## src/rtl/maxpool_stream.sv

```systemverilog
// Streaming 1-D max-pool: signed max over POOL-sample windows of a LEN-sample frame, results queued
// in a DEPTH-entry FIFO with a last-of-frame flag. Define MAXPOOL_RELU_EN to clamp pooled values at 0.
module maxpool_stream #(
    parameter int WIDTH = 16,
    parameter int LEN   = 5,
    parameter int POOL  = 2,
    parameter int DEPTH = 4
) (
    input  logic             clk,
    input  logic             reset,
    input  logic [WIDTH-1:0] s_data_in_y,
    input  logic             s_valid_y,
    output logic             s_ready_y,
    output logic [WIDTH-1:0] m_data_out_z,
    output logic             m_valid_z,
    input  logic             m_ready_z,
    output logic             m_last_z
);

    localparam int WCW = (POOL > 1) ? $clog2(POOL) : 1;
    localparam int FCW = (LEN > 1) ? $clog2(LEN) : 1;
    localparam int AW  = (DEPTH > 1) ? $clog2(DEPTH) : 1;
    localparam int CW  = $clog2(DEPTH + 1);

    typedef struct packed {
        logic             last;
        logic [WIDTH-1:0] data;
    } entry_t;

    logic [WCW-1:0]          win_cnt;
    logic [FCW-1:0]          frame_cnt;
    logic signed [WIDTH-1:0] run_max;

    entry_t         mem [DEPTH];
    logic [AW-1:0]  wr_ptr;
    logic [AW-1:0]  rd_ptr;
    logic [CW-1:0]  count;

    logic                    accept;
    logic                    pop;
    logic                    frame_last;
    logic                    window_close;
    logic signed [WIDTH-1:0] sample;
    logic signed [WIDTH-1:0] win_max;
    logic signed [WIDTH-1:0] push_data;

    // Handshake outputs depend only on registered state (and reset), never on m_ready_z.
    assign s_ready_y    = reset && (count != CW'(DEPTH));
    assign m_valid_z    = reset && (count != '0);
    assign m_data_out_z = reset ? mem[rd_ptr].data : '0;
    assign m_last_z     = reset ? mem[rd_ptr].last : 1'b0;

    assign accept = s_valid_y && s_ready_y;
    assign pop    = m_valid_z && m_ready_z;

    always_comb begin
        // NOTE: every combinational output gets a default first so no path can infer a latch.
        sample       = $signed(s_data_in_y);
        frame_last   = (frame_cnt == FCW'(LEN - 1));
        window_close = accept && ((win_cnt == WCW'(POOL - 1)) || frame_last);
        win_max      = sample;
        if ((win_cnt != '0) && (run_max > sample)) begin
            win_max = run_max;
        end
`ifdef MAXPOOL_RELU_EN
        push_data = win_max[WIDTH-1] ? '0 : win_max;
`else
        push_data = win_max;
`endif
    end

    // NOTE: sequential state uses non-blocking assignments so all registers update from pre-edge values.
    always_ff @(posedge clk or negedge reset) begin
        if (!reset) begin
            win_cnt   <= '0;
            frame_cnt <= '0;
            run_max   <= '0;
        end else if (accept) begin
            run_max   <= win_max;
            win_cnt   <= window_close ? '0 : win_cnt + WCW'(1);
            frame_cnt <= frame_last ? '0 : frame_cnt + FCW'(1);
        end
    end

    always_ff @(posedge clk or negedge reset) begin
        if (!reset) begin
            // NOTE: the storage array is cleared too, so the head reads as zero after reset.
            for (int i = 0; i < DEPTH; i++) begin
                mem[i] <= '0;
            end
            wr_ptr <= '0;
            rd_ptr <= '0;
            count  <= '0;
        end else begin
            if (window_close) begin
                mem[wr_ptr] <= '{last: frame_last, data: push_data};
                wr_ptr      <= (wr_ptr == AW'(DEPTH - 1)) ? '0 : wr_ptr + AW'(1);
            end
            if (pop) begin
                rd_ptr <= (rd_ptr == AW'(DEPTH - 1)) ? '0 : rd_ptr + AW'(1);
            end
            case ({window_close, pop})
                2'b10:   count <= count + CW'(1);
                2'b01:   count <= count - CW'(1);
                default: count <= count;
            endcase
        end
    end

endmodule

```

## config.mk

```make
export PLATFORM = asap7
export DESIGN_NAME = maxpool_stream
export DESIGN_NICKNAME = d
export VERILOG_FILES = /design/src/rtl/maxpool_stream.sv
export SDC_FILE = /design/constraint.sdc
export NUM_CORES = 1
export LEC_CHECK = 0
export BUFFER_PORTS_ARGS = -buffer_cell BUFx4_ASAP7_75t_R
export CAP_MARGIN = 20
export CORE_MARGIN = 2
export CORE_UTILIZATION = 56
export CORNER = BC
export DETAILED_ROUTE_END_ITERATION = 10
export HOLD_SLACK_MARGIN = 10.0
export PLACE_DENSITY = 0.79
export SLEW_MARGIN = 15
export SYNTH_ARGS = -nofsm -noshare
export SYNTH_HDL_FRONTEND = slang
export SYNTH_SLANG_ARGS = --single-unit
```

## constraint.sdc

```tcl
# times in ps, capacitances in fF
create_clock -name clk -period 250 [get_ports clk]
set_input_delay 50 -clock clk [delete_from_list [all_inputs] [get_ports clk]]
set_output_delay 50 -clock clk [all_outputs]
set_load 2 [all_outputs]
```

==> impl_results.md, run 1 <==
* DRT M2 WL at 671 µm
* Total area of sequential cells at 36.0 µm²
* Dpl hpwl at 1280 µm
* Syn avg cell area at 0.136 µm²
* Total of max-cap violations at 0
* Power Density at 35700 nW/µm²
* Layout overhead on the synthesized area at 20.6%
* Crit Path Max Fanout at 5
* Violated checks: negative setup slack
* ANT cells at 0
* Final Wtd Congestion at 0.556
* M4 WL at 268 µm
* Detailed-route via count at 6576
* Placed cell count at 862
* Post-synthesis compound-gate area fraction at 0.297
* Fin. Hold Viols at 0
* CP Data Required Time at 200 ps
* GR Overflow Total at 0
* CP Launch Type: register
* First-pass GRT wire length at 3030 µm
* CP Capture Point: m_data_out_z[11]
* CP arrival at 211 ps
* Vias in the first global route at 5924
* WL final at 1950 µm
* Final min period at 261 ps
* Worst Setup End Kind: primary output
* Worst r2r src: run_max[12]$_DFFE_PN0P_
* Worst-case clock buffer depth at 2
* Final setup vio count at 73
* Number of I/O pins at 39
* P_leak at 59.2 nW
* Post-Syn Area at 87.6 µm²
* R2R cell count at 8
* CTS tree: done
* Slew Limit Fails at 0
* RSZ-0062 raised after global routing: true
* Library cells used by synthesis at 34
* Worst hold path class: input port to asynchronous set/reset pin
* Die height at 16.5 µm
* Clock Latency Late Sink at 49 ps
* Share of cells above drive strength 1 at 0.411
* M3 WL at 975 µm
* Max VDD drop at 7.71 mV
* Post-synthesis sequential area ratio at 0.411
* Delay of the slowest cell on the worst path at 45 ps
* Post-synthesis xor/xnor area fraction at 0.0424
* Dpl cell area at 99.1 µm²
* Footprint of the multi-input gates at 45.1 µm²
* Commonest non-fill, non-tap cell in the layout: OA21x2
* #FFs+latches synth at 95
* Via-per-instance ratio at 7.31
* Least-Margin Pin Slew at 94.0 ps
* Kind of critical path: register to primary output
* Pre-CTS setup slack at -13.4 ps
* Reg2reg end: run_max[8]$_DFFE_PN0P_
* Fin area at 106 µm²
* Die X at 16.5 µm
* # DRC at 0
* Clock Pin Slew Worst Setup and Hold Paths at 20 ps
* Fill count at 777
* Largest net degree at the start of global routing at 56
* Critical path, cell by cell: BUFx6f > BUFx12f > BUFx16f > NAND2x1 > OA211x2 > OA21x2 > BUFx6f
* Synth warn at 1
* Most frequent cells in the layout: OA21x2 (102), NAND2x1 (98), DFFASRHQNx1 (95), TIEHIx1 (95), AO21x1 (69)
* FP Rows at 45
* CTS buffer count at 9
* Largest family of logic cells by synthesized area: compound AO/OA/AOI/OAI gates
* Gr usage total at 0.0866
* Ys flop type: DFFASRHQNx1
* FFs w/ async S/R, synth at 1.00
* Final period util at 1.05
* Worst R2R Setup Slack at -5 ps
* Core area at 151 µm²
* Post-synthesis simple-gate area fraction at 0.168
* CP dominant cell by count: BUFx6f
* Cell Count, Final, Fillers Out at 900
* Slew headroom at 0.706
* Critical path startpoint: rd_ptr[0]$_DFFE_PN0P_
* Final net count at 825
* CP max stage cell: DFFASRHQNx1
* CTS root buffer: BUFx4
* TritonRoute pass-1 iters at 4
* Status: finished, violations left
* DIE AREA at 272 µm²
* H-tree Lvls at 3
* Routed Antenna Nets at 0
* Cells after synthesis at 643
* Sink Count at 95
* Max Fclk at 3820 MHz
* Adder-Cell Fraction of Synth Area at 0.00449
* Port Buf Inserts at 38
* Drt initial violations at 197
* Drt wl/cell at 2.17 µm
* Max Clock Skew at 3.87 ps
* Initial core utilization at 0.581
* Final worst slack at -11.5 ps
==> worst max-delay path: cells and delay by family (launching register included) <==
family | cells | cell delay [ps]
buf+inv | 4 | 64
flops | 1 | 45
compound gates | 2 | 43
simple gates | 1 | 6
==> layout make-up <==
| class | count | area share |
|---|---|---|
| flip-flops and latches | 95 | 0.341 |
| tie cells | 95 | 0.0393 |
| well taps | 90 | 0.0248 |
| repair buffers | 104 | 0.120 |
| multi-input cells | 435 | 0.427 |
| inverters | 65 | 0.0270 |
| clock buffers | 16 | 0.0215 |
==> stage by stage <==
stage                     TNS [ps]   util  hold slack (ps)  total power [mW]
after floorplan                  0      -             33.1              2.75
after global placement        -535  0.657             42.9              3.05
after detailed placement      -872  0.657             44.4              3.08
after CTS                     -160  0.688             21.1              3.64
after global routing          -601  0.700             21.3              3.88
final                         -197  0.700             22.8              3.77
==> cells in the mapped netlist (3+ instances only) <==
master | count | area [µm²]
INVx1 | 65 | 2.84
AO21x1 | 69 | 6.04
BUFx3 | 10 | 0.875
DFFASRHQNx1 | 95 | 36.0
OA211x2 | 50 | 5.83
AO21x2 | 14 | 1.43
OR2x2 | 4 | 0.350
OA21x2 | 102 | 10.4
BUFx2 | 33 | 2.41
AND3x1 | 3 | 0.262
XNOR2x2 | 16 | 2.57
OR3x1 | 7 | 0.612
OR4x1 | 4 | 0.408
MAJx2 | 3 | 0.394
AND2x2 | 8 | 0.700
BUFx6f | 4 | 0.583
AND4x1 | 16 | 1.63
XOR2x2 | 5 | 0.802
OAI22x1 | 3 | 0.437
NOR2x1 | 10 | 0.875
OAI21x1 | 3 | 0.350
NAND2x1 | 102 | 8.92
==> flip-flops by register name (all words and copies together), names as in the netlist <==
register,flops
count,3
rd_ptr,2
run_max,16
win_cnt,1
mem,68
frame_cnt,3
wr_ptr,2
==> power breakdown <==
group / total [mW] / switching [mW] / internal, mW
logic: 2.15 / 0.943 / 1.20
clock network: 0.421 / 0.187 / 0.234
registers: 1.20 / 0.235 / 0.967
total: 3.77 / 1.37 / 2.41
==> routing by layer <==
| layer | GRT usage | share of wire |
|---|---|---|
| M7 | 0 | 0 |
| M6 | 0 | 0 |
| M5 | 0.0186 | 0.017 |
| M4 | 0.0212 | 0.14 |
| M3 | 0.175 | 0.50 |
| M2 | 0.206 | 0.34 |
==> logic make-up after synthesis <==
kind of cell | Yosys count
AOI/OAI and AO/OA | 249
and+or+nand+nor | 160
buffers and inverters | 112
DFF | 95
xor gates and xnor gates | 23
adders and majority gates | 3
other | 1
==> repair_timing <==
action	in CTS	in global routing
gates resized for setup	16	29
pin swaps	31	47
setup buffers	4	4
setup endpoints to repair	21	96
hold endpoints to repair	5	0
hold buffers	3	0
cloned	6	5
==> how the worst min path moves through the flow <==
stage                                    end  slack [ps]  cells after the start
floorplan               count[0]$_DFFE_PN0P_          33                      0
global placement    frame_cnt[2]$_DFFE_PN0P_          43                      1
detailed placement  frame_cnt[2]$_DFFE_PN0P_          44                      1
CTS                      mem[18]$_DFFE_PN0P_          21                      3
global route            count[2]$_DFFE_PN0P_          21                      3
finish                  count[2]$_DFFE_PN0P_          23                      3
Power figures use the tool's default switching activity.
==> run 2: changes to the inputs <==
CAP_MARGIN = 0   (was 20)
MAX_ROUTING_LAYER = M5   (was unset)
==> run 2 against run 1 <==
The run still ends with negative setup slack unresolved. Clock skew down 0.73 ps. Utilization up 0.19 points. Via count about the same. Wire length down 0.62%. Maximum frequency down 0.47%. Sequential power about the same. Non-clock buffer count down 2. Final area up 0.28%. Die area unchanged.
==> impl_results.md, run 2 (synthesis results as in run 1) <==
* P_leak at 59.6 nW
* Final setup vio count at 78
* Setup total negative slack at -374 ps
* WL final at 1940 µm
* Reg2reg end: run_max[9]$_DFFE_PN0P_
* Max VDD drop at 7.37 mV
* Critical path, cell by cell: BUFx3 > BUFx16f > NAND2x1 > OA211x2 > OA21x2 > BUFx4
* Fill count at 756
* R2R cell count at 8
* Top Registers: mem x68, run_max x16
* M4 WL at 292 µm
* Worst Setup End Kind: primary output
* Die height at 16.5 µm
* Sw Pwr at 1.38 mW
* TritonRoute pass-1 iters at 3
* Slew Limit Fails at 0
* Vias in the first global route at 5775
* Dpl cell area at 99.1 µm²
* Status: finished, violations left
* CP arrival at 213 ps
* Power share of the sequential group at 0.322
* CP Data Required Time at 200 ps
* First-pass GRT wire length at 2950 µm
* # DRC at 0
* ANT cells at 0
* Power Density at 35700 nW/µm²
* DIE AREA at 272 µm²
* Routed Antenna Nets at 0
* CP Launch Type: register
* Net Sw Frac at 0.366
* Largest net degree at the start of global routing at 56
* Delay of the slowest cell on the worst path at 51 ps
* WP buf/inv at 3
* Port Buf Inserts at 38
* Initial core utilization at 0.581
* Max Fclk at 3810 MHz
* Biggest register: mem
* Worst r2r src: run_max[12]$_DFFE_PN0P_
* Worst-case clock buffer depth at 2
* Crit Path Max Fanout at 9
* Worst hold path class: input port to asynchronous set/reset pin
* Slew headroom at 0.654
* H-tree Lvls at 3
* Final Wtd Congestion at 0.616
* Final period util at 1.05
* Max reg flops at 68
* Least-Margin Pin Slew at 111 ps
* Final worst slack at -12.7 ps
* Clock Latency Late Sink at 49 ps
* Fin area at 106 µm²
* Final net count at 823
* CTS root buffer: BUFx4
* Share of cells above drive strength 1 at 0.425
* CTS buffer count at 9
* Sink Count at 95
* GR Overflow Total at 0
* Layout overhead on the synthesized area at 20.9%
* Power Internal at 2.40 mW
* M3 WL at 939 µm
* Gate power share at 0.568
* RSZ-0062 raised after global routing: true
* Core area at 151 µm²
* Clock power frac at 0.110
* Dpl hpwl at 1260 µm
* Gr usage total at 0.110
* Via-per-instance ratio at 7.33
* Violated checks: negative setup slack
* FP Rows at 45
* Worst R2R Setup Slack at -7 ps
* Clock Pin Slew Worst Setup and Hold Paths at 20 ps
* Drt initial violations at 242
* Fin. Hold Viols at 0
* CTS tree: done
* DRT M2 WL at 668 µm
* Die X at 16.5 µm
* Drt wl/cell at 2.16 µm
* Detailed-route via count at 6582
* Final min period at 263 ps
* Total of max-cap violations at 0
* Commonest non-fill, non-tap cell in the layout: OA21x2
* Kind of critical path: register to primary output
* Max Clock Skew at 3.14 ps
* Top sig layer: M5
* Most frequent cells in the layout: OA21x2 (102), DFFASRHQNx1 (95), TIEHIx1 (95), NAND2x1 (86), AO21x1 (69)
* Number of I/O pins at 39
* Crit path max-delay family: buffers and inverters
* CP max stage cell: DFFASRHQNx1
run 2: power by group through the flow:
stage               combinational, mW  sequential (mW)  clock, mW
floorplan                        1.55             1.20          0
global placement                 1.84             1.21          0
detailed placement               1.87             1.21          0
CTS                              2.02             1.20      0.417
global route                     2.22             1.23      0.434
finish                           2.15             1.22      0.417
run 2: area by class of cell:
cell class                      instances  area [µm²]  share of cell area
Sequential cell                        95        36.0               0.340
Timing Repair Buffer                  102        12.3               0.116
Clock buffer                           16        2.23              0.0211
Multi-Input combinational cell        435        45.8               0.432
Tie cell                               95        4.16              0.0392
Tap cell                               90        2.62              0.0248
Inverter                               65        2.86              0.0270
run 2: routing by layer:
| layer | vias up | GRT usage |
|---|---|---|
| M1 | 2417 | - |
| M2 | 3588 | 0.200 |
| M3 | 544 | 0.166 |
| M4 | 33 | 0.0247 |
| M5 | 0 | 0.0195 |
| M6 | 0 | - |
| M7 | - | - |
run 2: through the flow:
step                worst slack (ps)  power (mW)   util  hold slack (ps)  std cells
global route                   -20.1        3.89  0.702             20.2        898
floorplan                       8.77        2.75      -             33.1        737
CTS                            -10.7        3.63  0.686             21.2        890
global placement               -8.95        3.05  0.657             42.9        862
detailed placement             -12.0        3.08  0.657             44.1        862
finish                         -12.7        3.78  0.702             22.2        898
run 2: worst min-delay path, stage by stage:
cell and delay, ps:
BUFx2 10, BUFx2 12, BUFx4 22
run 2: worst max path at each step:
stage,start,end,cells after the start
floorplan,run_max[15]$_DFFE_PN0P_,mem[17]$_DFFE_PN0P_,8
global placement,s_data_in_y[13],mem[52]$_DFFE_PN0P_,8
detailed placement,s_data_in_y[13],mem[62]$_DFFE_PN0P_,8
CTS,rd_ptr[0]$_DFFE_PN0P_,m_data_out_z[8],6
global route,rd_ptr[0]$_DFFE_PN0P_,m_data_out_z[15],6
finish,rd_ptr[0]$_DFFE_PN0P_,m_data_out_z[12],6
run 2: repair_timing:
item / 4_1_cts / 5_1_grt
endpoints found under the setup margin: 17 / 90
pin swaps: 2 / 82
cloned: 6 / 6
resized for setup: 15 / 33
setup buffers: 3 / 2
hold buffers: 3 / 0
endpoints found under the hold margin: 5 / 0
==> run 3: changes to the inputs <==
ABC_AREA = 1   (was unset)
==> run 3 against run 2 <==
The run still ends with negative setup slack unresolved. First-iteration DRC count shrank 46%. Clock skew grew 0.55 ps. Final area shrank 3.7%. Synthesized area shrank 0.18%. Critical path depth is the same. Clock power shrank 7.2%.
==> impl_results.md, run 3 <==
* Status: finished, violations left
* Violated checks: negative setup slack
* Final Wtd Congestion at 0.611
* Max Clock Skew at 3.69 ps
* Syn avg cell area at 0.146 µm²
* FFs w/ async S/R, synth at 1.00
* Final setup vio count at 13
* Max reg flops at 68
* DIE AREA at 272 µm²
* # DRC at 0
* Ys flop type: DFFASRHQNx1
* Final worst slack at -3.94 ps
* Power Density at 36800 nW/µm²
* Clock Pin Slew Worst Setup and Hold Paths at 22 ps
* Commonest non-fill, non-tap cell in the layout: AOI21x1
* Max Fclk at 3940 MHz
* #FFs+latches synth at 95
* Yosys top cell by area: DFFASRHQNx1
* Cell with the most instances after synthesis: AOI21x1
* GR Overflow Total at 0
* Final net count at 768
* Slew Limit Fails at 0
* Port Buf Inserts at 38
* Synth warn at 1
* Gate power share at 0.583
* Vias in the first global route at 5466
* Sw Pwr at 1.54 mW
* Max VDD drop at 7.63 mV
* Largest net degree at the start of global routing at 77
* FP Rows at 45
* Clock power frac at 0.103
* Top post-synthesis cells by area: DFFASRHQNx1 (41%), AOI21x1 (14%), AO21x1 (7.8%)
* Worst hold path class: input port to asynchronous set/reset pin
* Total power draw at 3.76 mW
* Post-Syn Area at 87.5 µm²
* CP Launch Type: register
* Via-per-instance ratio at 7.02
* Fin. Hold Viols at 0
* Least-Margin Pin Slew at 189 ps
* Core area at 151 µm²
* Number of I/O pins at 39
* Sink Count at 95
* Clock Latency Late Sink at 50 ps
* H-tree Lvls at 3
* WL final at 1800 µm
* Worst Setup End Kind: primary output
* CP arrival at 204 ps
* Library cells used by synthesis at 28
* CTS Hold Bufs at 0
* CTS buffer count at 9
* Net Sw Frac at 0.410
* Final min period at 254 ps
* Biggest register: mem
* Gr usage total at 0.109
* Die height at 16.5 µm
* Slew headroom at 0.408
* TritonRoute pass-1 iters at 4
* RSZ-0062 raised after global routing: true
* Finished Core Util at 0.676
* Layout overhead on the synthesized area at 16.6%
* Post-synthesis sequential area ratio at 0.412
* Total of max-cap violations at 0
* Cells after synthesis at 597
* Drt wl/cell at 2.14 µm
* P_leak at 57.0 nW
* Kind of critical path: register to primary output
* Dpl hpwl at 1230 µm
* Drt initial violations at 131
* Crit Path Max Fanout at 8
* CTS root buffer: BUFx4
* ANT cells at 0
* Most frequent cells after synthesis: AOI21x1 (103), DFFASRHQNx1 (95), AO21x1 (78), AND2x2 (67), INVx1 (40)
* Worst-case clock buffer depth at 2
* Most frequent cells in the layout: AOI21x1 (103), DFFASRHQNx1 (95), TIEHIx1 (95), AO21x1 (78), AND2x2 (67)
* Worst R2R Setup Slack at 9 ps
* Setup total negative slack at -33.4 ps
* Share of cells above drive strength 1 at 0.313
* CTS tree: done
* Power share of the sequential group at 0.314
* Power Internal at 2.21 mW
* Post-synth top area share at 0.412
* Top Registers: mem x68, run_max x16
* First-pass GRT wire length at 2870 µm
* Initial core utilization at 0.580
* Routed Antenna Nets at 0
* Detailed-route via count at 5916
* Final period util at 1.02
* CP Data Required Time at 200 ps
* Die X at 16.5 µm
==> run 3: cell types whose count changed after synthesis, sizes merged, moves of 24 or more <==
| cell | change |
|---|---|
| OA21 | -96 |
| AND2 | +79 |
| NOR2 | +24 |
| NAND2 | -54 |
| AOI21 | +102 |
| OA211 | -50 |
==> run 3: power groups by stage <==
stage | clock, mW | combinational, mW | sequential [mW]
2_1_floorplan | 0 | 1.75 | 1.17
3_3_place_gp | 0 | 2.02 | 1.19
3_5_place_dp | 0 | 2.05 | 1.20
4_1_cts | 0.388 | 2.17 | 1.18
5_1_grt | 0.403 | 2.28 | 1.20
6_report | 0.387 | 2.19 | 1.18
==> run 3: critical path, stage by stage, from the launching register on <==
cell	delay [ps]
DFFASRHQNx1	49
BUFx3	23
BUFx6f	19
AO21x1	16
AO21x1	18
AOI21x1	9
BUFx4f	16
==> run 3: final cells by class <==
type                       instances  area [µm²]
clock inverter                     4       0.394
tap                               90        2.62
sequential                        95        36.0
inverter                          45        2.17
multi-input combinational        427        46.3
tie                               95        4.16
fill                             774        48.9
timing repair buffer              75        8.70
clock buffer                      12        1.62
==> run 3: stage by stage <==
step	std cells	hold slack (ps)	cell area [µm²]	worst slack, ps
after global placement	812	39.2	97.7	-5.11
after CTS	841	15.0	102	-2.62
after floorplan	691	33.1	91.6	10.1
after detailed placement	812	39.5	97.7	-7.22
after global routing	843	14.0	102	-9.62
final	843	15.0	102	-3.94
==> run 3: what timing repair did <==
| action | CTS | global route |
|---|---|---|
| pin swaps | 10 | 1 |
| hold endpoints to repair | 0 | 0 |
| cloned | 3 | 0 |
| setup endpoints to repair | 20 | 92 |
| resized for setup | 36 | 2 |
| setup buffers | 10 | 2 |
==> run 3: final timing paths <==
path	start	to	cells after the start
worst max-delay path	rd_ptr[0]$_DFFE_PN0P_	m_last_z	6
worst min-delay path	reset	run_max[2]$_DFFE_PN0P_	2
worst max register to register	count[0]$_DFFE_PN0P_	mem[59]$_DFFE_PN0P_	9
worst min register to register	mem[66]$_DFFE_PN0P_	mem[66]$_DFFE_PN0P_	1
max in group asynchronous	reset	mem[49]$_DFFE_PN0P_	3
min in group clk	m_ready_z	rd_ptr[1]$_DFFE_PN0P_	3
==> run 3: logic make-up after synthesis <==
logic type / after synthesis / share of synthesized area
compound gates: 210 / 0.253
xor+xnor: 27 / 0.0495
buf+inv: 74 / 0.0580
flops: 95 / 0.412
other cells: 1 / 0.000500
simple gates: 190 / 0.227
==> run 3: routing by layer <==
layer / share of wire / wire length [µm] / global-route usage
M4: 0.12 / 214 / 0.0209
M6: 0 / 0 / -
M2: 0.36 / 643 / 0.193
M5: 0.018 / 32 / 0.0192
M3: 0.51 / 912 / 0.173
M7: 0 / 0 / -
